--- src/rtl/seq_multiplier.sv ---
// -----------------------------------------------------------------------------
// seq_multiplier
//   Iterative shift-add multiplier with valid/ready handshakes on both sides.
//   Each transaction selects unsigned or two's-complement signed operands.
//   The datapath works on operand magnitudes and fixes up the sign at the end,
//   consuming BITS_PER_CYCLE multiplier bits per CALC cycle. A result therefore
//   takes WIDTH/BITS_PER_CYCLE cycles to compute.
//
// Ports
//   clk          clock, all state updates on the rising edge
//   rst          asynchronous, active-high reset
//   in_valid     operand pair and mode are valid
//   in_ready     block can accept operands (IDLE only)
//   a            multiplicand, WIDTH bits
//   b            multiplier, WIDTH bits
//   signed_mode  1 = both operands two's complement, 0 = both unsigned
//   out_valid    product is valid (DONE)
//   out_ready    downstream accepts the product
//   product      2*WIDTH-bit result, held until the next result is written
//   busy         high in CALC or DONE
// -----------------------------------------------------------------------------
module seq_multiplier #(
  parameter int WIDTH          = 16,
  parameter int BITS_PER_CYCLE = 1
) (
  input  logic                 clk,
  input  logic                 rst,
  input  logic                 in_valid,
  output logic                 in_ready,
  input  logic [WIDTH-1:0]     a,
  input  logic [WIDTH-1:0]     b,
  input  logic                 signed_mode,
  output logic                 out_valid,
  input  logic                 out_ready,
  output logic [2*WIDTH-1:0]   product,
  output logic                 busy
);

  localparam int N     = WIDTH / BITS_PER_CYCLE;
  localparam int PW    = 2 * WIDTH;
  localparam int PPW   = WIDTH + BITS_PER_CYCLE;
  localparam int CNT_W = (N > 1) ? $clog2(N) : 1;
  localparam int SH_W  = $clog2(PW);
  localparam logic [CNT_W-1:0] LAST_STEP = CNT_W'(N - 1);

  if ((BITS_PER_CYCLE != 1 && BITS_PER_CYCLE != 2 && BITS_PER_CYCLE != 4) ||
      (WIDTH % BITS_PER_CYCLE != 0)) begin : g_bad_params
    $error("seq_multiplier: BITS_PER_CYCLE must be 1, 2 or 4 and divide WIDTH");
  end

  typedef enum logic [1:0] {
    S_IDLE = 2'd0,
    S_CALC = 2'd1,
    S_DONE = 2'd2
  } state_e;

  // Magnitude of an operand. The most negative value maps onto itself, which
  // is still correct when the result is read as an unsigned WIDTH-bit number.
  function automatic logic [WIDTH-1:0] magnitude(input logic [WIDTH-1:0] v,
                                                 input logic             neg);
    logic [WIDTH-1:0] r;
    if (neg) begin
      r = ~v + WIDTH'(1'b1);
    end else begin
      r = v;
    end
    return r;
  endfunction

  // Conditional two's-complement negation of the final sum. Negating zero
  // yields zero, so there is no negative zero.
  function automatic logic [PW-1:0] negate_if(input logic [PW-1:0] v,
                                              input logic          neg);
    logic [PW-1:0] r;
    if (neg) begin
      r = ~v + PW'(1'b1);
    end else begin
      r = v;
    end
    return r;
  endfunction

  state_e           state_q,     state_d;
  logic [WIDTH-1:0] mcand_q,     mcand_d;
  logic [WIDTH-1:0] mplier_q,    mplier_d;
  logic             sign_q,      sign_d;
  logic [PW-1:0]    acc_q,       acc_d;
  logic [CNT_W-1:0] step_q,      step_d;
  logic [PW-1:0]    product_q,   product_d;
  logic             in_ready_q,  in_ready_d;
  logic             out_valid_q, out_valid_d;
  logic             busy_q,      busy_d;

  logic [PPW-1:0]   pp_s;
  logic [SH_W-1:0]  shamt_s;
  logic [PW-1:0]    sum_s;

  // The multiplier register is shifted right each step, so its low bits are
  // always the next BITS_PER_CYCLE bits to consume.
  assign pp_s    = PPW'(mcand_q) * PPW'(mplier_q[BITS_PER_CYCLE-1:0]);
  assign shamt_s = SH_W'(step_q) * SH_W'(BITS_PER_CYCLE);
  assign sum_s   = acc_q + (PW'(pp_s) << shamt_s);

  assign in_ready  = in_ready_q;
  assign out_valid = out_valid_q;
  assign busy      = busy_q;
  assign product   = product_q;

  // State, datapath and output registers.
  always_ff @(posedge clk or posedge rst) begin
    if (rst) begin
      state_q     <= S_IDLE;
      mcand_q     <= {WIDTH{1'b0}};
      mplier_q    <= {WIDTH{1'b0}};
      sign_q      <= 1'b0;
      acc_q       <= {PW{1'b0}};
      step_q      <= {CNT_W{1'b0}};
      product_q   <= {PW{1'b0}};
      in_ready_q  <= 1'b0;
      out_valid_q <= 1'b0;
      busy_q      <= 1'b0;
    end else begin
      state_q     <= state_d;
      mcand_q     <= mcand_d;
      mplier_q    <= mplier_d;
      sign_q      <= sign_d;
      acc_q       <= acc_d;
      step_q      <= step_d;
      product_q   <= product_d;
      in_ready_q  <= in_ready_d;
      out_valid_q <= out_valid_d;
      busy_q      <= busy_d;
    end
  end

  // Next-state, datapath update and registered-output decode.
  always_comb begin
    state_d   = state_q;
    mcand_d   = mcand_q;
    mplier_d  = mplier_q;
    sign_d    = sign_q;
    acc_d     = acc_q;
    step_d    = step_q;
    product_d = product_q;

    case (state_q)
      S_IDLE: begin
        if (in_valid && in_ready_q) begin
          mcand_d  = magnitude(a, signed_mode & a[WIDTH-1]);
          mplier_d = magnitude(b, signed_mode & b[WIDTH-1]);
          sign_d   = signed_mode & (a[WIDTH-1] ^ b[WIDTH-1]);
          acc_d    = {PW{1'b0}};
          step_d   = {CNT_W{1'b0}};
          state_d  = S_CALC;
        end else begin
          state_d  = S_IDLE;
        end
      end
      S_CALC: begin
        acc_d    = sum_s;
        mplier_d = mplier_q >> BITS_PER_CYCLE;
        step_d   = step_q + CNT_W'(1'b1);
        if (step_q == LAST_STEP) begin
          product_d = negate_if(sum_s, sign_q);
          state_d   = S_DONE;
        end else begin
          state_d   = S_CALC;
        end
      end
      S_DONE: begin
        if (out_ready) begin
          state_d = S_IDLE;
        end else begin
          state_d = S_DONE;
        end
      end
      default: begin
        state_d = S_IDLE;
      end
    endcase

    // Outputs are registered copies of the decoded next state, so they
    // change together with the state register.
    in_ready_d  = (state_d == S_IDLE);
    out_valid_d = (state_d == S_DONE);
    busy_d      = (state_d != S_IDLE);
  end

endmodule

--- config.mk ---
export PLATFORM = asap7
export DESIGN_NAME = seq_multiplier
export DESIGN_NICKNAME = d
export VERILOG_FILES = /design/src/rtl/seq_multiplier.sv
export SDC_FILE = /design/constraint.sdc
export NUM_CORES = 1
export LEC_CHECK = 0
export ABC_AREA = 1
export ABC_CLOCK_PERIOD_IN_PS = 550
export BUFFER_PORTS_ARGS = -buffer_cell BUFx4_ASAP7_75t_R
export CORE_UTILIZATION = 55
export CORNER = TC
export CTS_CLUSTER_DIAMETER = 8
export DETAILED_ROUTE_END_ITERATION = 7
export GPL_TIMING_DRIVEN = 0
export PLACE_DENSITY = 0.78
export SKIP_CTS_REPAIR_TIMING = 1
export SKIP_LAST_GASP = 1
export SLEW_MARGIN = 20
export SYNTH_ARGS = -nofsm -noshare
export SYNTH_HDL_FRONTEND = slang
export SYNTH_SLANG_ARGS = --single-unit
--- constraint.sdc ---
# times in ps, capacitances in fF
create_clock -name clk -period 550 [get_ports clk]
set_clock_uncertainty 5 [all_clocks]
set_input_delay 110 -clock clk [delete_from_list [all_inputs] [get_ports clk]]
set_output_delay 110 -clock clk [all_outputs]
set_load 3 [all_outputs]
# Yosys cells after proc, flatten, opt, wreduce, memory -nomap -nowiden
# Cells that the tools add are included.
# W data, S select, Z words.
[totals] register_bits=106 in_bits=37 output_inout_bits=35 elab_cells=50
[classes] n_addsub=5 multipliers=1 eq_ne=5 shifts=1 n_mux=13 bitwise_logic=7 n_reduce_logical=8
[op_table] cell="$mux W32" count=2
[op_table] cell="$pmux W32 S2" count=1
[op_table] cell="$mux W16" count=3
[op_table] cell="$add A16 B1 Y16 const B" count=2
[op_table] cell="$add A32 B1 Y32 const B" count=1
[op_table] cell="$add A32 B32 Y32" count=1
[op_table] cell="$not A16 Y16" count=2
[op_table] cell="$not A32 Y32" count=1
[op_table] cell="$pmux W16 S2" count=1
[op_table] cell="$shl A17 B4 Y32" count=1
[op_table] cell="$mul A16 B1 Y17" count=1
[op_table] cell="$pmux W4 S2" count=1
[op_table] cell="$pmux W2 S3" count=1
[op_table] cell="$reduce_and A2 Y1" count=3
[op_table] cell="$add A4 B1 Y4 const B" count=1
[op_table] cell="$eq A2 B2 Y1 const B" count=2
[op_table] cell="$eq A4 B4 Y1 const B" count=1
[op_table] cell="$logic_not A2 Y1" count=2
[op_table] cell="$mux W2" count=2
[op_table] cell="$mux W4" count=1
[op_table] cell="$reduce_bool A2 Y1" count=2
[op_table] cell="$and A1 B1 Y1" count=3
[op_table] cell="$eq A2 B1 Y1 const B" count=1
[op_table] cell="$ne A2 B2 Y1 const B" count=1
[op_table] cell="other kinds (3)" count=3

# Depth between registers and ports, before layout
# Gate-level depths: netlist of the first run.
[depth] ltp_word=6 ltp_mapped=27 depth_no_buf=26

# Worst setup path after synthesis of the first run
# OpenSTA, ideal clock, no wires.
[synth_timing] kind="reg2reg" startpoint="reg step_q[0]" endpoint="reg product_q[29] (netlist: product[29])" setup_ps=27.9 arrival_ps=536.8 required_ps=517.1 slack_ps=-19.7 path_stages_with_launch=22 synth_period_minus_slack_ps=569.7 cell_sequence="DFFASRHQNx1 -> INVx4 -> BUFx12f -> OAI21x1 -> NAND3x1 -> AOI21x1 -> NOR2x1 -> NOR2x1 -> XOR2x2 -> NOR2x1 -> NAND2x1 -> NOR2x1 -> NAND2x2 -> NAND3x1 -> NAND2x2 -> NAND2x1 -> NOR2x2 -> NAND3x2 -> OAI21x1 -> NAND3x1 -> XOR2x1 -> OAI21x1"
[synth_between] elab_chain_cells=5 elab_cells_between_ends=7
[synth_lines] element="from (decl)" line_no="88" source="logic [CNT_W-1:0] step_q, step_d;"
[synth_lines] element="from (signal assigned)" line_no="117" source="step_q <= {CNT_W{1'b0}};"
[synth_lines] element="from (signal assigned)" line_no="128" source="step_q <= step_d;"
[synth_lines] element="$shl A17 B4 Y32" line_no="102" source="assign sum_s = acc_q + (PW'(pp_s) << shamt_s);"
[synth_lines] element="$add A32 B32 Y32" line_no="102"
[synth_lines] element="$not A32 Y32" line_no="76" source="r = ~v + PW'(1'b1);"
[synth_lines] element="$add A32 B1 Y32" line_no="76"
[synth_lines] element="$mux W32" line_no="75" source="if (neg) begin"
[synth_lines] element="to (signal assigned)" line_no="118" source="product_q <= {PW{1'b0}};"
[synth_lines] element="to (signal assigned)" line_no="129" source="product_q <= product_d;"
[synth_lines] element="to (decl)" line_no="89" source="logic [PW-1:0] product_q, product_d;"
# Parallel ways exist; a longest one is shown, timed or not.
# A chain may end at the register's enable or synchronous reset.

# Final worst setup path of the first run
[layout_timing] startpoint="reg step_q[0]" endpoint="reg product_q[23] (netlist: product[23])"
# The elaborated chain is that of the path after synthesis.

==> impl_results.md, run 1 <==
* Status: complete, but fails checks
* Failing checks: setup timing
* Vias in the first global route at 12708
* Hpwl dp at 3650 um
* TritonCTS clock tree: done
* Worst hold path class: input port to async pin
* Layout Cells excl Fill at 1929
* Buffers on Ports at 71
* Gpl congestion at 0.656
* Type of origin of the critical path: flip-flop
* Reg2reg setup slack at -76 ps
* Synth cell types at 41
* CP required at 596 ps
* Clock slew at reported path FFs at 33 ps
* Routed vias/inst at 7.39
* Clock latency at the later pin of the worst-skew pair at 72 ps
* Largest net degree at the start of global routing at 50
* Syn. warnings at 1
* Clk buf depth at 2
* First-pass GRT wire length at 6650 um
* CTS buffer count at 9
* Mapped Cells at 1519
* Final setup fails at 26
* Die ar. at 408 um^2
* Syn Std Cell Area at 182 um^2
* PnR worst setup slack at -75.8 ps
* N_diodes at 0
* Critical path endpoint category: flip-flop
* Layout Area Growth over Synthesis at 15.9%
* RSZ-0062 raised after global routing: yes
* Post-DRT Antenna Nets at 0
* Final hold vios at 0
* Syn_area_per_cell at 0.120 um^2
* Post-layout nets at 1828
* Slew HR at 63.7%
* F_max at 1600 MHz
* Initial Util at 55.5%
* Routed vias at 14263
* Critical path type: flip-flop to flip-flop
* Drt wl/cell at 2.30 um
* Pins over their slew limit at 0
* Cell total after placement at 1830
* FP Rows at 67
* Starting DRT DRC Count at 244
* # fillers at 1683
* Max cap viols at 0
* Final instance area at 211 um^2
* Grt ovf at 0
* Post-detailed-routing wire length at 4430 um
* Share of cells above drive strength 1 at 25.9%
* CTS Sinks at 105
* Crit Path Max Fanout at 7
* H-Tree Depth at 3
* Residual DRC count at 0
* Seq/Total Area, Yosys at 21.9%
* DP Area at 200 um^2
* Flops & latches, synth at 105
* Worst slew pin tran at 116 ps
* Worst Path Arrival at 672 ps
* Overall Global Routing Usage at 12.9%
* Clock Root Buffer: BUFx4
* Die Span Y at 20.2 um
* IO Pins at 72
* Floorplan Core Area at 328 um^2
* Ratio of final minimum period to clock period at 114%
* Die width at 20.2 um
* DR pass1 iterations at 4
* Fin crit period at 626 ps
## layout make-up
cell class | instances | area, um^2 | share of cell area [%]
plain buffers | 63 | 6.05 | 2.87
repair buffers | 157 | 16.0 | 7.57
inverters | 232 | 10.5 | 4.95
flip-flops and latches | 105 | 39.8 | 18.9
well taps | 134 | 3.91 | 1.85
clock buffers | 12 | 1.27 | 0.601
clock inverters | 3 | 0.496 | 0.235
multi-input cells | 1118 | 128 | 60.9
tie cells | 105 | 4.59 | 2.18
## cell usage in the layout, fill, tap and decap left out, drive strengths merged
cell type	Yosys	final
INV	232	234
BUF	63	232
OAI21	206	206
NOR2	202	202
NAND2	170	170
AOI21	154	154
DFFASRHQN	105	105
TIEHI	1	105
XOR2	81	81
AO21	76	76
NAND3	59	59
AND3	31	31
AO32	29	29
AND2	22	22
XNOR2	17	17
AO221	14	14
OA21	13	13
NOR3	13	13
OR3	9	9
OAI22	7	7
OR2	5	5
OR4	4	4
AOI211	2	2
OA211	2	2
AND4	1	1
AOI221	1	1
CKINVDC	0	1
## cells by family (layout without fill, tap and decap cells)
group	after synthesis	after routing	synth area share (%)
simple gates	516	516	29.0
compound gates	504	504	31.4
flops	105	105	21.9
buf+inv	295	467	8.97
other cells	1	105	0.0240
xor+xnor	98	98	8.71
## critical path: stages, from the launching register on
cell         delay (ps)
DFFASRHQNx1          79
BUFx12               38
BUFx12f              20
OAI21x1              18
AOI21x1              27
OAI21x1              28
NAND2x2              29
NOR3x1               27
OAI21x1              33
BUFx6f               25
INVx1                 9
AOI21x1              19
OAI21x1              22
AOI21x1              30
XOR2x2               41
NAND2x2              16
NOR2x2               13
NAND3x2              24
OAI21x1              28
BUFx3                29
AOI21x1              13
OAI21x1              14
OAI21x1              11
## cell usage after synthesis (all sizes together)
library cell    n  area share (%)
INV           232             5.7
OAI21         206              13
NOR2          202              10
NAND2         170             8.8
AOI21         154             9.9
DFFASRHQN     105              22
XOR2           81             7.2
AO21           76             3.7
BUF            63             3.3
NAND3          59             5.3
AND3           31             1.5
AO32           29             1.9
AND2           22             1.1
XNOR2          17             1.5
AO221          14             1.1
NOR3           13             1.1
OA21           13            0.73
OR3             9            0.43
OAI22           7            0.56
OR2             5            0.24
OR4             4            0.22
AOI211          2            0.19
OA211           2            0.13
AND4            1           0.056
AOI221          1            0.11
TIEHI           1           0.024
## path summary, 6_finish.rpt
kind / from / endpoint / depth (start not counted)
hold / removal: rst / out_valid / 2
hold reg to reg: product[23] / product[23] / 1
max in group asynchronous: rst / acc_q[25] / 3
min in group clk: product[23] / product[23] / 1
setup / recovery: step_q[0] / product[23] / 22
setup reg to reg: step_q[0] / product[23] / 22
## flip-flops by register name (all words and copies together) (netlist names)
signal     count
product       32
sign_q         1
in_ready       1
acc_q         32
mplier_q      16
mcand_q       16
state_q        1
out_valid      1
step_q         4
busy           1
## metrics by stage
step / TNS, ps / utilization (%) / hold slack [ps] / setup slack [ps]
after floorplan: -101 / - / 49.8 / -16.2
after global placement: -1061 / 60.6 / 51.5 / -65.0
after detailed placement: -1247 / 60.9 / 51.8 / -71.3
after CTS: -1391 / 61.4 / 41.9 / -78.2
after global routing: -1815 / 64.3 / 39.8 / -90.3
final: -1422 / 64.3 / 44.9 / -75.8
## per-layer routing
layer / wire (um) / share of wire [%] / global-route usage [%] / up-vias
M1: - / - / - / 5414
M2: 1470 / 33 / 29.2 / 7827
M3: 2350 / 53 / 27.9 / 943
M4: 527 / 12 / 2.82 / 79
M5: 86 / 1.9 / 2.37 / 0
M6: 0 / 0 / 0 / 0
M7: 0 / 0 / 0 / -
Power of run 1 is left out: the tool's default activity adds up to more than one toggle a clock period on the data nets, which glitch-free logic cannot reach.
==> run 2: changes to the inputs <==
- CTS_BUF_LIST: unset -> BUFx8_ASAP7_75t_R
==> run 2 against run 1 <==
Design area is 1.2% higher; final cell count is 1.3% higher; the run still ends with setup timing unresolved; utilization is 0.79 points higher; worst setup slack better by 7.7 ps.
==> impl_results.md, run 2 (synthesized netlist as in run 1, its figures left out) <==
* Initial Util at 55.5%
* Crit Path Max Fanout at 6
* FP Rows at 67
* Max cap viols at 0
* Hpwl dp at 3650 um
* Clock Root Buffer: BUFx8
* IO Pins at 72
* Share of cells above drive strength 1 at 26.9%
* Grt ovf at 0
* Worst hold path class: flip-flop to flip-flop
* Die width at 20.2 um
* Most frequent cells in the layout: INVx1 (219), OAI21x1 (206), NOR2x1 (170), AOI21x1 (154), NAND2x1 (122)
* Routed vias at 14267
* R2R depth at 22
* Routed vias/inst at 7.30
* Failing checks: setup timing
* Most common cell after layout, fill and taps aside: INVx1
* CTS buffer count at 9
* Floorplan Core Area at 328 um^2
* Worst Path Arrival at 652 ps
* Die ar. at 408 um^2
* RSZ-0062 raised after global routing: yes
* Type of origin of the critical path: flip-flop
* Crit-path slowest cell: DFFASRHQNx1
* Gpl congestion at 0.656
* CTS Sinks at 105
* Hold Path Depth at 1
* Overall Global Routing Usage at 12.9%
* Final setup fails at 24
* Drt wl/cell at 2.29 um
* Starting DRT DRC Count at 238
* CP required at 584 ps
* CP top delay family: compound AO/OA/AOI/OAI gates
* N_diodes at 0
* Die Span Y at 20.2 um
* First-pass GRT wire length at 6660 um
* Buffers on Ports at 71
* Post-layout nets at 1853
* Clk buf depth at 2
* Post-DRT Antenna Nets at 0
* Critical path endpoint category: flip-flop
* TritonCTS clock tree: done
* Largest net degree at the start of global routing at 50
* Cell chain of the critical path: BUFx3 > INVx5 > BUFx3 > OAI21x1 > AOI21x1 > OAI21x1 > NAND2x2 > NOR3x1 > OAI21x1 > NAND2x1 > OAI21x1 > OAI21x1 > AOI21x1 > NOR2x1 > NAND2x1 > AOI21x1 > NAND2x1 > OAI21x1 > BUFx3 > AOI21x1 > OAI21x1 > OAI21x1
* Clock slew at reported path FFs at 22 ps
* Hold slack at 50.8 ps
* Worst slew pin tran at 114 ps
* Most used cell, CP: OAI21x1
* Ratio of final minimum period to clock period at 112%
* Vias in the first global route at 12749
* Pins over their slew limit at 0
* Residual DRC count at 0
* Post-detailed-routing wire length at 4470 um
* Worst stage delay on the critical path at 68 ps
* Setup_tns at -1183 ps
* Status: complete, but fails checks
* Layout Area Growth over Synthesis at 17.4%
* Buf/Inv on CP at 4
* DR pass1 iterations at 4
* H-Tree Depth at 3
* Worst path depth at 22
* Slew HR at 64.4%
* Fin crit period at 618 ps
* PnR worst setup slack at -68.1 ps
* F_max at 1620 MHz
* Final hold vios at 0
* Clock latency at the later pin of the worst-skew pair at 60 ps
* Critical path type: flip-flop to flip-flop
==> run 2: path summary, 6_finish.rpt <==
check | from | slack (ps) | endpoint
worst min-delay path | product[23] | 51 | product[23]
worst min register to register | product[23] | 51 | product[23]
worst max register to register | step_q[0] | -68 | product[21]
worst max-delay path | step_q[0] | -68 | product[21]
max in group asynchronous | rst | 401 | acc_q[25]
min in group asynchronous | rst | 58 | out_valid
==> run 2: through the flow <==
step	std cells	instance area, um^2	util [%]	setup WS, ps
6_report	1954	214	65.1	-68.1
3_5_place_dp	1830	200	60.9	-71.3
3_3_place_gp	1828	199	60.6	-65.0
4_1_cts	1845	202	61.5	-75.1
2_1_floorplan	1623	188	-	-16.2
5_1_grt	1954	214	65.1	-81.3
==> run 2: cell type report <==
class,instances,area (um^2)
clock buffer,9,1.57
tap,134,3.91
tie,105,4.59
clock inverter,6,0.642
fill,1679,115
buffer,63,6.11
timing repair buffer,182,18.0
multi-input combinational,1118,128
sequential,105,39.8
inverter,232,10.5
==> run 2: worst reg2reg max path: stages (launching register included) <==
cell and delay (ps):
DFFASRHQNx1 68, BUFx3 29, INVx5 15, BUFx3 21, OAI21x1 17, AOI21x1 28, OAI21x1 30, NAND2x2 30
NOR3x1 28, OAI21x1 33, NAND2x1 18, OAI21x1 36, OAI21x1 31, AOI21x1 28, NOR2x1 17, NAND2x1 26
AOI21x1 21, NAND2x1 27, OAI21x1 26, BUFx3 28, AOI21x1 13, OAI21x1 14, OAI21x1 11
==> run 2: per-layer routing <==
layer | track usage, % | vias to the layer above | wire [um]
M2 | 29.5 | 7805 | 1500
M7 | 0 | - | 0
M4 | 2.61 | 86 | 511
M1 | - | 5463 | -
M3 | 28.1 | 913 | 2370
M6 | 0 | 0 | 0
M5 | 2.20 | 0 | 91
Power of run 2 is left out for the same reason.
==> run 3: changes to the inputs <==
- ABC_AREA: 1 -> unset
- CORE_UTILIZATION: 55 -> 45
- HOLD_SLACK_MARGIN: unset -> 15.0
- PLACE_DENSITY: 0.78 -> 0.66
==> run 3 against run 2 <==
The run still ends with setup timing unresolved; hold slack improved by 2.1 ps; design area down 11%; utilization is 11 points lower; critical path type unchanged; largest cell class unchanged; highest routed layer is now M6.
==> impl_results.md, run 3 <==
* Worst slew pin tran at 79.5 ps
* F_max at 1510 MHz
* Residual DRC count at 0
* Drt wl/cell at 2.44 um
* Setup_tns at -1540 ps
* Fin crit period at 662 ps
* IO Pins at 72
* Status: complete, but fails checks
* Worst Path Arrival at 698 ps
* Largest cells by area after synthesis: DFFASRHQNx1 (25%), XNOR2x2 (7.0%), AND2x2 (6.0%)
* Synth top cells by count: AND2x2 (110), DFFASRHQNx1 (105), AO21x1 (98)
* Routed vias/inst at 7.89
* H-Tree Depth at 3
* Grt ovf at 0
* Starting DRT DRC Count at 302
* Die width at 20.9 um
* Initial Util at 45.7%
* Mapped Cells at 1221
* N_diodes at 0
* Switching Fraction at 45.9%
* Clock latency at the later pin of the worst-skew pair at 63 ps
* First-pass GRT wire length at 6030 um
* M4 usage at 2.67%
* Buffers on Ports at 70
* Sw power at 0.00147 W
* RSZ-0062 raised after global routing: yes
* Layout Area Growth over Synthesis at 19.2%
* Top Usage Layer GRT: M2
* Most used DFF post-synth: DFFASRHQNx1
* Critical path endpoint category: flip-flop
* Hpwl dp at 3200 um
* CP required at 586 ps
* Wire length on M2 at 1480 um
* GR Layer Usage M2 at 24.5%
* Critical path type: flip-flop to flip-flop
* Type of origin of the critical path: flip-flop
* Synth area leader: DFFASRHQNx1
* Layout Cells excl Fill at 1652
* Routed M4 length at 353 um
* CTS buffer count at 9
* PnR worst setup slack at -112 ps
* Syn. warnings at 1
* Top-count cell post-synth: AND2x2
* Setup WS pre-CTS at -143 ps
* Crit Path Max Fanout at 10
* Slew HR at 75.2%
* Flops & latches, synth at 105
* Largest net degree at the start of global routing at 47
* Ratio of final minimum period to clock period at 120%
* Floorplan Core Area at 350 um^2
* Gpl congestion at 0.614
* M3 Usage GRT at 23.6%
* Routed vias at 13035
* Cell total after placement at 1535
* Overall Global Routing Usage at 10.9%
* TritonCTS clock tree: done
* Final hold vios at 0
* Vias in the first global route at 11264
* Share of cells above drive strength 1 at 46.6%
* Clock Root Buffer: BUFx8
* Die Span Y at 20.9 um
* Comb pwr share at 81.8%
* Max VDD drop at 5.55 mV
* Async SR Flop Fraction at 100%
* Synth top area share at 24.9%
* Seq/Total Area, Yosys at 24.9%
* Most frequent cells in the layout: DFFASRHQNx1 (105), TIEHIx1 (105), AND2x2 (103), BUFx3 (97), AO21x1 (91)
* Clock slew at reported path FFs at 19 ps
* Internal power at 0.00174 W
* Worst hold path class: flip-flop to flip-flop
* Synth cell types at 46
* Post-DRT Antenna Nets at 0
* Reg2reg setup slack at -112 ps
* CTS Sinks at 105
* Layout Utilization at 54.5%
* Max cap viols at 0
* Post-layout nets at 1546
* Post-detailed-routing wire length at 4030 um
* DR pass1 iterations at 4
* Share of total power in the clock network at 4.7%
* Failing checks: setup timing
* Pins over their slew limit at 0
* Clk buf depth at 2
* Sequential Power Share at 13.6%
* P_leak at 161 nW
* M3 wire length at 2100 um
* Pwr per Cell Area at 16800 nW/um^2
* Syn_area_per_cell at 0.131 um^2
* FP Rows at 69
* Syn Std Cell Area at 160 um^2
* Final setup fails at 24
* Die ar. at 435 um^2
-- run 3: kinds of logic (layout without fill, tap and decap cells) --
family,Yosys count,after routing,synth area share (%)
xor+xnor,102,102,10.2
other cells,1,105,0.0273
buf+inv,167,356,6.22
simple gates,411,411,24.3
fa+ha+maj,13,13,1.07
flops,105,105,24.9
compound gates,422,422,33.3
-- run 3: per-layer routing --
metal  vias to the layer above  share of wire (%)
M7                           -                  0
M6                           0               0.30
M5                           2                2.0
M4                          77                8.8
M3                         771                 52
M2                        7260                 37
M1                        4925                  -
-- run 3: final cells by class --
cell class	instances	area, um^2
Buffer	74	6.69
Clock buffer	11	1.92
Clock inverter	5	0.365
Fill cell	1884	159
Inverter	92	4.17
Multi-Input combinational cell	948	112
Sequential cell	105	39.8
Tap cell	138	4.02
Tie cell	105	4.59
Timing Repair Buffer	174	17.7
-- run 3: power by group through the flow --
stage / clock network [W] / registers [W] / logic [W]
3_5_place_dp: 0 / 0.000443 / 0.00225
2_1_floorplan: 0 / 0.000425 / 0.00195
3_3_place_gp: 0 / 0.000445 / 0.00224
5_1_grt: 0.000160 / 0.000443 / 0.00270
6_report: 0.000150 / 0.000436 / 0.00262
4_1_cts: 0.000153 / 0.000439 / 0.00226
-- run 3: path summary, 6_finish.rpt --
kind / from / end / cells past startpoint
worst max-delay path: step_q[0] / product[31] / 17
worst min-delay path: acc_q[5] / acc_q[5] / 1
worst max register to register: step_q[0] / product[31] / 17
worst min register to register: acc_q[5] / acc_q[5] / 1
max in group asynchronous: rst / acc_q[28] / 3
min in group asynchronous: rst / mplier_q[6] / 2
-- run 3: through the flow --
stage | hold WS (ps) | power, W | instance area, um^2
2_1_floorplan | 50.2 | 0.00237 | 165
5_1_grt | 51.7 | 0.00331 | 191
3_3_place_gp | 52.5 | 0.00268 | 176
3_5_place_dp | 52.8 | 0.00270 | 177
6_report | 52.9 | 0.00321 | 191
4_1_cts | 52.4 | 0.00285 | 180
-- run 3: critical path, stage by stage (launching register included) --
cell,delay [ps]
DFFASRHQNx1,67
BUFx6f,30
INVx5,17
BUFx12f,22
AO211x2,36
OAI21x1,18
BUFx6f,23
AO21x1,28
AO33x2,50
AO21x2,34
XNOR2x2,36
AND3x4,31
AND5x2,43
AND5x2,49
AND5x2,54
AO21x2,34
OA211x2,29
OA31x2,26
(Power assumes the default switching activity.)
